--- src/rtl/sweep_ctrl_pkg.sv ---
// Shared definitions for the sweep controller: state encoding and default widths.
package sweep_ctrl_pkg;

    localparam int CW_DEF = 4;
    localparam int DW_DEF = 4;

    typedef enum logic [2:0] {
        S_IDLE     = 3'd0,
        S_SEEK     = 3'd1,
        S_UP       = 3'd2,
        S_DWELL_HI = 3'd3,
        S_DOWN     = 3'd4,
        S_DWELL_LO = 3'd5,
        S_DONE     = 3'd6
    } state_t;

endpackage

--- src/rtl/sweep_ctrl_dwell_timer.sv ---
// Endpoint hold timer: loads a cycle count and counts it down to zero.
module dwell_timer
    import sweep_ctrl_pkg::*;
#(
    parameter int DW = DW_DEF
) (
    input  logic          clk,
    input  logic          rst_n,
    input  logic          load,
    input  logic [DW-1:0] load_val,
    output logic          expired
);

    logic [DW-1:0] remain;

    always_ff @(posedge clk) begin
        if (!rst_n) begin
            remain <= '0;
        end else if (load) begin
            remain <= load_val;
        end else if (remain != '0) begin
            remain <= remain - DW'(1);
        end
    end

    // Loaded with dwell on the entry edge, so the hold lasts dwell+1 cycles.
    assign expired = (remain == '0);

endmodule

--- src/rtl/sweep_ctrl.sv ---
// Drives an external up/down counter back and forth between lo and hi,
// holding at each endpoint, for a fixed or unbounded number of sweeps.
module sweep_ctrl
    import sweep_ctrl_pkg::*;
#(
    parameter int CW = CW_DEF,
    parameter int DW = DW_DEF
) (
    input  logic          clk,
    input  logic          rst_n,
    input  logic          start,
    input  logic          abort,
    input  logic [CW-1:0] lo,
    input  logic [CW-1:0] hi,
    input  logic [DW-1:0] dwell,
    input  logic [DW-1:0] sweeps,
    input  logic [CW-1:0] cnt_in,
    output logic          cnt_en,
    output logic          mode,
    output logic          busy,
    output logic          done,
    output logic          err,
    output logic [DW-1:0] sweep_cnt
);

    state_t        state;
    logic [CW-1:0] lo_q;
    logic [CW-1:0] hi_q;
    logic [CW-1:0] cnt_prev;
    logic [DW-1:0] dwell_q;
    logic [DW-1:0] sweeps_q;
    logic [DW-1:0] sweep_nxt;
    logic [1:0]    stall_cnt;
    logic          moving;
    logic          at_target;
    logic          stalled;
    logic          dwell_load;
    logic          dwell_exp;

    always_comb begin
        moving    = 1'b0;
        at_target = 1'b0;
        case (state)
            S_SEEK, S_DOWN: begin
                moving    = 1'b1;
                at_target = (cnt_in == lo_q);
            end
            S_UP: begin
                moving    = 1'b1;
                at_target = (cnt_in == hi_q);
            end
            default: begin
                moving    = 1'b0;
                at_target = 1'b0;
            end
        endcase
    end

    // Gated by the live target compare so the counter never steps past an endpoint.
    assign cnt_en     = rst_n && !abort && moving && !at_target;
    assign stalled    = cnt_en && (cnt_in == cnt_prev);
    assign dwell_load = !abort && at_target && ((state == S_UP) || (state == S_DOWN));
    assign sweep_nxt  = sweep_cnt + DW'(1);

    dwell_timer #(
        .DW(DW)
    ) u_dwell (
        .clk     (clk),
        .rst_n   (rst_n),
        .load    (dwell_load),
        .load_val(dwell_q),
        .expired (dwell_exp)
    );

    always_ff @(posedge clk) begin
        if (!rst_n) begin
            state     <= S_IDLE;
            mode      <= 1'b1;
            busy      <= 1'b0;
            done      <= 1'b0;
            err       <= 1'b0;
            sweep_cnt <= '0;
            lo_q      <= '0;
            hi_q      <= '0;
            dwell_q   <= '0;
            sweeps_q  <= '0;
            stall_cnt <= '0;
            cnt_prev  <= '0;
        end else begin
            done      <= 1'b0;
            err       <= 1'b0;
            cnt_prev  <= cnt_in;
            stall_cnt <= stalled ? stall_cnt + 2'd1 : 2'd0;

            if ((state != S_IDLE) && abort) begin
                state <= S_IDLE;
                busy  <= 1'b0;
            end else if (stalled && (stall_cnt == 2'd2)) begin
                // Third consecutive request the counter ignored.
                state     <= S_IDLE;
                busy      <= 1'b0;
                err       <= 1'b1;
                stall_cnt <= 2'd0;
            end else begin
                case (state)
                    S_IDLE: begin
                        if (start) begin
                            if (lo < hi) begin
                                lo_q      <= lo;
                                hi_q      <= hi;
                                dwell_q   <= dwell;
                                sweeps_q  <= sweeps;
                                sweep_cnt <= '0;
                                mode      <= (cnt_in < lo);
                                busy      <= 1'b1;
                                state     <= S_SEEK;
                            end else begin
                                err <= 1'b1;
                            end
                        end
                    end
                    S_SEEK: begin
                        if (at_target) begin
                            mode  <= 1'b1;
                            state <= S_UP;
                        end
                    end
                    S_UP: begin
                        if (at_target) begin
                            state <= S_DWELL_HI;
                        end
                    end
                    S_DWELL_HI: begin
                        if (dwell_exp) begin
                            mode  <= 1'b0;
                            state <= S_DOWN;
                        end
                    end
                    S_DOWN: begin
                        if (at_target) begin
                            state <= S_DWELL_LO;
                        end
                    end
                    S_DWELL_LO: begin
                        if (dwell_exp) begin
                            sweep_cnt <= sweep_nxt;
                            // sweeps_q == 0 means run until aborted.
                            if ((sweeps_q != '0) && (sweep_nxt == sweeps_q)) begin
                                done  <= 1'b1;
                                state <= S_DONE;
                            end else begin
                                mode  <= 1'b1;
                                state <= S_UP;
                            end
                        end
                    end
                    S_DONE: begin
                        busy  <= 1'b0;
                        state <= S_IDLE;
                    end
                    default: begin
                        busy  <= 1'b0;
                        state <= S_IDLE;
                    end
                endcase
            end
        end
    end

endmodule

--- config.mk ---
export PLATFORM = ihp-sg13g2
export DESIGN_NAME = sweep_ctrl
export DESIGN_NICKNAME = d
export VERILOG_FILES = /design/src/rtl/sweep_ctrl_pkg.sv /design/src/rtl/sweep_ctrl_dwell_timer.sv /design/src/rtl/sweep_ctrl.sv
export SDC_FILE = /design/constraint.sdc
export NUM_CORES = 1
export LEC_CHECK = 0
export BUFFER_PORTS_ARGS = -buffer_cell sg13g2_buf_2
export CORE_ASPECT_RATIO = 1.1
export CORE_MARGIN = 25
export CORE_UTILIZATION = 50
export CTS_BUF_LIST = sg13g2_buf_8 sg13g2_buf_16
export DETAILED_ROUTE_END_ITERATION = 7
export GPL_TIMING_DRIVEN = 1
export HOLD_SLACK_MARGIN = 0.1
export PLACE_DENSITY = 0.72
export SETUP_SLACK_MARGIN = 0.15
export SYNTH_ARGS = -nofsm -noshare
export SYNTH_HDL_FRONTEND = slang
export SYNTH_HIERARCHICAL = 1
export SYNTH_SLANG_ARGS = --single-unit
--- constraint.sdc ---
create_clock -name clk -period 2.1 [get_ports clk]
set_input_delay 0.315 -clock clk [delete_from_list [all_inputs] [get_ports clk]]
set_output_delay 0.315 -clock clk [all_outputs]
set_load 0.01 [all_outputs]
==> impl_metrics.ini, run 1 <==
[routing]
wl_metal4_um = 264
wl_mm = 7.52
avgViaCountPerCell = 5.64
wl_metal2_mm = 4.19
postRouteAntennaNets = 0
drtPass1Iterations = 4
first_iter_violations = 200
wl_per_cell_um = 21.4
drc = 0
wl_metal3_mm = 3.07
dr_total_vias = 1981

[die]
row_count = 25
initial_core_util_pct = 51.6
io_pins = 33
fp.dieW_um = 138
taps = 0
core_area_um2 = 8210
die_area_um2 = 20200
die_h_um = 147

[clock_tree]
numClockSinks = 37
cts_tree = built
cts_setup_buffers = 0
cts_resized = 0
root_buffer = buf_8
path_clk_slew_ns = 0.03
cts_made_buffers = 9
h-tree-depth = 3
cts_hold_buffers = 0
clockBufferDepth = 2
clkLatencyLatePin_ns = 0.17

[sta]
setup_violations = 0
drv_slew = 0
tns_ns = 0
rsz0062_at_grt = no
timing.final.crit_share_pct = 79.2
slew_headroom_pct = 89.7
period_minus_slack_ns = 1.66
max_freq_mhz = 601
tightest_slew_ns = 0.259
finalHoldViolCount = 0
hold_slack_ns = 0.255
drv_fanout = 0
skew_ns = 0.00258

[cells_and_area]
instances_no_fill = 351
drive_gt1_share_pct = 13.7
nNetsFinal = 374
num-fill-cells = 462
area_delta_synth_final_pct = 17.2
diodes = 0

[worst_hold_path]
hold_class = reg2reg
holdPathEnd = stall_cnt[0]
hold_path_depth = 1
min-delay-start = stall_cnt[0]

[worst_setup_path]
worstPathCellList = buf_1, nand2b_2, nor2_2, a22oi_1, o21ai_1, inv_1, buf_2
rr_startpoint = state[2]
critPathKind = reg2out
critPathRequiredTime_ns = 1.78
crit_buf_inv = 3
r2r_slack_ns = 0.59
worstPathArrival_ns = 1.35
ff2ff_path_depth = 7
start_kind = register
critPathMaxFanout = 7
cp-end-kind = output pin
rr_endpoint = state[0]
slowest_stage = dfrbpq_1
crit_family = compound AO/OA/AOI/OAI gates
cp_slowest_stage_delay_ns = 0.24

[placed_design]
post-dp-hpwl_mm = 6.06
portBuffers = 32
dp.cells = 339
gp_congestion = 0.468

[global_route]
first_global_vias = 2034
grt_overflow_total = 0
gr-usage-all-layers_pct = 5.39
antenna_found_initial = 0
grt_pass1_wl_mm = 12.4
grt_max_degree = 9

[synth]
synthTopCellsByCount = dfrbpq_1 (37), and2_1 (28), mux2_1 (19)
synth_largest_area_cell = dfrbpq_1
syn-cell-area_um2 = 4230
ys_ff_latch = 37
post-synth-top-count-cell = dfrbpq_1
syn_area_per_cell_um2 = 15.6
ys_types = 35
syn_inst = 271
yosys_warnings = 4
synth_ff_type = dfrbpq_1
synth_top_area_share_pct = 42.8
synth_area_leaders = dfrbpq_1 (43%), mux2_1 (8.1%), and2_1 (6.0%), nor2b_1 (3.9%), a21oi_1 (3.4%)
yosysSeqAreaShare_pct = 42.8

[pwr]
p_per_area_nw_per_um2 = 342
leakage_nw = 223
peakVddDrop_mv = 2.54

[status]
outcome = complete, no violations

[flow_run]
cap_violations = 0
cells by family after synthesis:
group                  count (synthesis)  synth area share [%]
AO/OA/AOI/OAI                         45                  10.7
XOR/XNOR                              15                  5.14
buffers and inverters                 28                  5.23
flip-flops                            37                  42.8
multiplexers                          19                  8.14
other                                  2                 0.343
AND/OR/NAND/NOR                      125                  27.6
per-layer routing:
layer   vias up  track usage (%)  part of all wire, %
Metal3       63             7.71                   41
Metal4        0                0                  3.5
Metal2      835             14.7                   56
Metal5        -                0                    0
Metal1     1083                -                    -
state kept, by name, indices dropped and copies added, names as in the netlist:
register and count:
dwell_q 4, lo_q 4, state 3, mode 1
done 1, u_dwell/remain 4, busy 1, sweep_cnt 4
cnt_prev 4, sweeps_q 4, err 1, stall_cnt 2
hi_q 4
power by group:
part,switching (mW),internal [mW]
Clock,0.190,0.318
Sequential,0.0139,0.991
Combinational,0.0949,0.0885
Total,0.299,1.40
worst max-delay path by stage:
stage / startpoint / cells after the start / to / slack (ns)
6_report: state[2] / 7 / cnt_en / 0.44
5_1_grt: state[2] / 7 / cnt_en / 0.29
4_1_cts: state[2] / 7 / cnt_en / 0.42
3_5_place_dp: hi[0] / 8 / dwell_q[3] / 0.46
3_3_place_gp: hi[0] / 9 / busy / 0.51
2_1_floorplan: cnt_in[2] / 6 / state[0] / 0.84
through the flow:
step	worst slack [ns]	power (mW)	area, µm²	util (%)
after floorplan	0.836	1.14	4490	-
after global placement	0.507	1.19	4730	57.7
after detailed placement	0.459	1.20	4730	57.7
after CTS	0.424	1.71	4960	60.4
after global routing	0.292	1.77	4960	60.4
final	0.436	1.70	4960	60.4
final cells by class:
type	instances	area (µm²)	share of cell area, %
Timing Repair Buffer	43	370	7.46
Sequential cell	37	1810	36.5
Clock inverter	3	16.3	0.329
Inverter	18	98.0	1.97
Multi-Input combinational cell	204	2180	44.0
Tie cell	37	269	5.41
Clock buffer	9	212	4.28
layout by cell type, fill, tap and decap left out, drive strengths merged, types with 2 or more instances in the layout:
cell	netlist	routed
a22oi	7	7
nand2	9	9
nor4	2	2
nand3	6	6
buf	10	52
or4	2	2
o21ai	16	16
dfrbpq	37	37
xnor2	7	7
xor2	8	8
inv	18	21
nand4	5	5
and2	28	28
nor2b	20	20
and4	2	2
nand2b	12	12
a21oi	16	16
nor2	19	19
or3	2	2
mux2	19	19
a221oi	6	6
nor3	15	15
tiehi	2	37
Power figures use the tool's default switching activity.
==> run 2, diff against run 1 <==
--- a/config.mk
+++ b/config.mk
@@ -13,7 +13,7 @@
 export DETAILED_ROUTE_END_ITERATION = 7
 export GPL_TIMING_DRIVEN = 1
 export HOLD_SLACK_MARGIN = 0.1
-export PLACE_DENSITY = 0.72
+export PLACE_DENSITY = 0.74
 export SETUP_SLACK_MARGIN = 0.15
 export SYNTH_ARGS = -nofsm -noshare
 export SYNTH_HDL_FRONTEND = slang
==> constraint.sdc (replaced) <==
create_clock -name clk -period 1.5 [get_ports clk]
set_input_delay 0.225 -clock clk [delete_from_list [all_inputs] [get_ports clk]]
set_output_delay 0.225 -clock clk [all_outputs]
set_load 0.01 [all_outputs]
==> impl_metrics.ini, run 2 (same netlist as run 1, synthesis figures left out) <==
[cells_and_area]
nNetsFinal = 389
instances_no_fill = 366
area_delta_synth_final_pct = 21.6
final_common_cell = tiehi
drive_gt1_share_pct = 16.7
diodes = 0
final_cell_mix = tiehi (37), buf_2 (36), dfrbpq_1 (34)

[die]
taps = 0
core_area_um2 = 8210
row_count = 25
die_area_um2 = 20200
fp.dieW_um = 138
die_h_um = 147
initial_core_util_pct = 51.6
io_pins = 33

[worst_hold_path]
min-delay-start = rst_n
hold_path_depth = 2
holdPathEnd = sweeps_q[0]
hold_class = in2reg

[routing]
postRouteAntennaNets = 0
wl_metal4_um = 248
drc = 0
wl_mm = 7.66
first_iter_violations = 61
dr_total_vias = 2001
avgViaCountPerCell = 5.47
wl_metal3_mm = 3.09
wl_per_cell_um = 20.9
drtPass1Iterations = 4
wl_metal2_mm = 4.32

[clock_tree]
cts_tree = built
root_buffer = buf_8
clockBufferDepth = 2
numClockSinks = 37
h-tree-depth = 3
cts_made_buffers = 9
path_clk_slew_ns = 0.03
clkLatencyLatePin_ns = 0.17

[pwr]
switching_share_pct = 17.6
leakage_nw = 217
p_int_mw = 1.97
p_clk_share_pct = 29.7
peakVddDrop_mv = 3.56
p_sw_mw = 0.422
p_per_area_nw_per_um2 = 465
comb_power_share_pct = 11.4
power_frac_seq_pct = 58.9

[worst_setup_path]
critPathKind = reg2out
rr_endpoint = lo_q[1]
worstPathArrival_ns = 1.07
r2r_slack_ns = 0.24
critPathMaxFanout = 6
rr_startpoint = state[2]
cp-end-kind = output pin
critPathRequiredTime_ns = 1.27
ff2ff_path_depth = 7
start_kind = register

[sta]
setup_violations = 0
finalHoldViolCount = 0
tightest_slew_ns = 0.231
drv_slew = 0
timing.final.crit_share_pct = 86.4
slew_headroom_pct = 90.8
rsz0062_at_grt = yes
period_minus_slack_ns = 1.30
drv_fanout = 0
skew_ns = 0.00324
max_freq_mhz = 771
tns_ns = 0

[global_route]
antenna_found_initial = 0
gr-usage-all-layers_pct = 5.23
grt_pass1_wl_mm = 12.0
first_global_vias = 1962
grt_overflow_total = 0
grt_max_degree = 9

[placed_design]
gp_congestion = 0.472
dp.cells = 345
portBuffers = 32
post-dp-hpwl_mm = 6.02

[flow_run]
cap_violations = 0

[status]
outcome = complete, no violations
run 2: worst max-delay path, stage by stage (launching register included):
cell      delay, ns
dfrbpq_2       0.22
buf_1          0.11
xor2_1         0.11
a22oi_1        0.09
o21ai_1        0.14
buf_2          0.11
inv_1          0.03
buf_2          0.08
run 2: how the worst max path moves through the flow:
stage	startpoint	to	slack (ns)	cells past startpoint
CTS	state[1]	cnt_en	0.15	8
global placement	hi[0]	lo_q[1]	0.06	9
finish	state[2]	cnt_en	0.20	7
floorplan	state[2]	state[0]	0.32	7
global route	state[1]	cnt_en	0.12	8
detailed placement	hi[0]	lo_q[1]	0.04	9
run 2: cell type report:
class,count,area (µm²)
fillers,446,3060
multi-input cells,204,2210
flip-flops and latches,37,1820
repair buffers,58,526
tie cells,37,269
clock buffers,9,212
inverters,18,98.0
clock inverters,3,16.3
run 2: per-layer routing:
metal / vias up / share of wire [%] / global-route usage (%)
Metal1: 1108 / - / -
Metal5: - / 0 / 0
Metal3: 42 / 40 / 7.58
Metal2: 851 / 56 / 14.1
Metal4: 0 / 3.2 / 0.0674
run 2: power groups by stage:
| stage | combinational (mW) | clock, mW | sequential [mW] |
|---|---|---|---|
| 2_1_floorplan | 0.183 | 0 | 1.41 |
| 3_3_place_gp | 0.257 | 0 | 1.42 |
| 3_5_place_dp | 0.261 | 0 | 1.42 |
| 4_1_cts | 0.265 | 0.726 | 1.41 |
| 5_1_grt | 0.304 | 0.773 | 1.41 |
| 6_report | 0.274 | 0.709 | 1.41 |
run 2: repair_timing:
item / 4_1_cts / 5_1_grt
setup buffers: 3 / 6
resized for setup: 9 / 5
pin swaps: 2 / 3
setup endpoints to repair: 4 / 12
hold buffers: 0 / 0
run 2: stage by stage:
step           hold slack (ns)  utilization (%)  worst slack (ns)  cell area, µm²  total power, mW
2_1_floorplan            0.238                -             0.322            4490             1.60
3_3_place_gp             0.248             58.3            0.0625            4790             1.67
3_5_place_dp             0.254             58.3            0.0399            4790             1.68
4_1_cts                  0.237             61.7             0.150            5060             2.40
5_1_grt                  0.239             62.7             0.117            5150             2.49
6_report                 0.240             62.7             0.204            5150             2.39
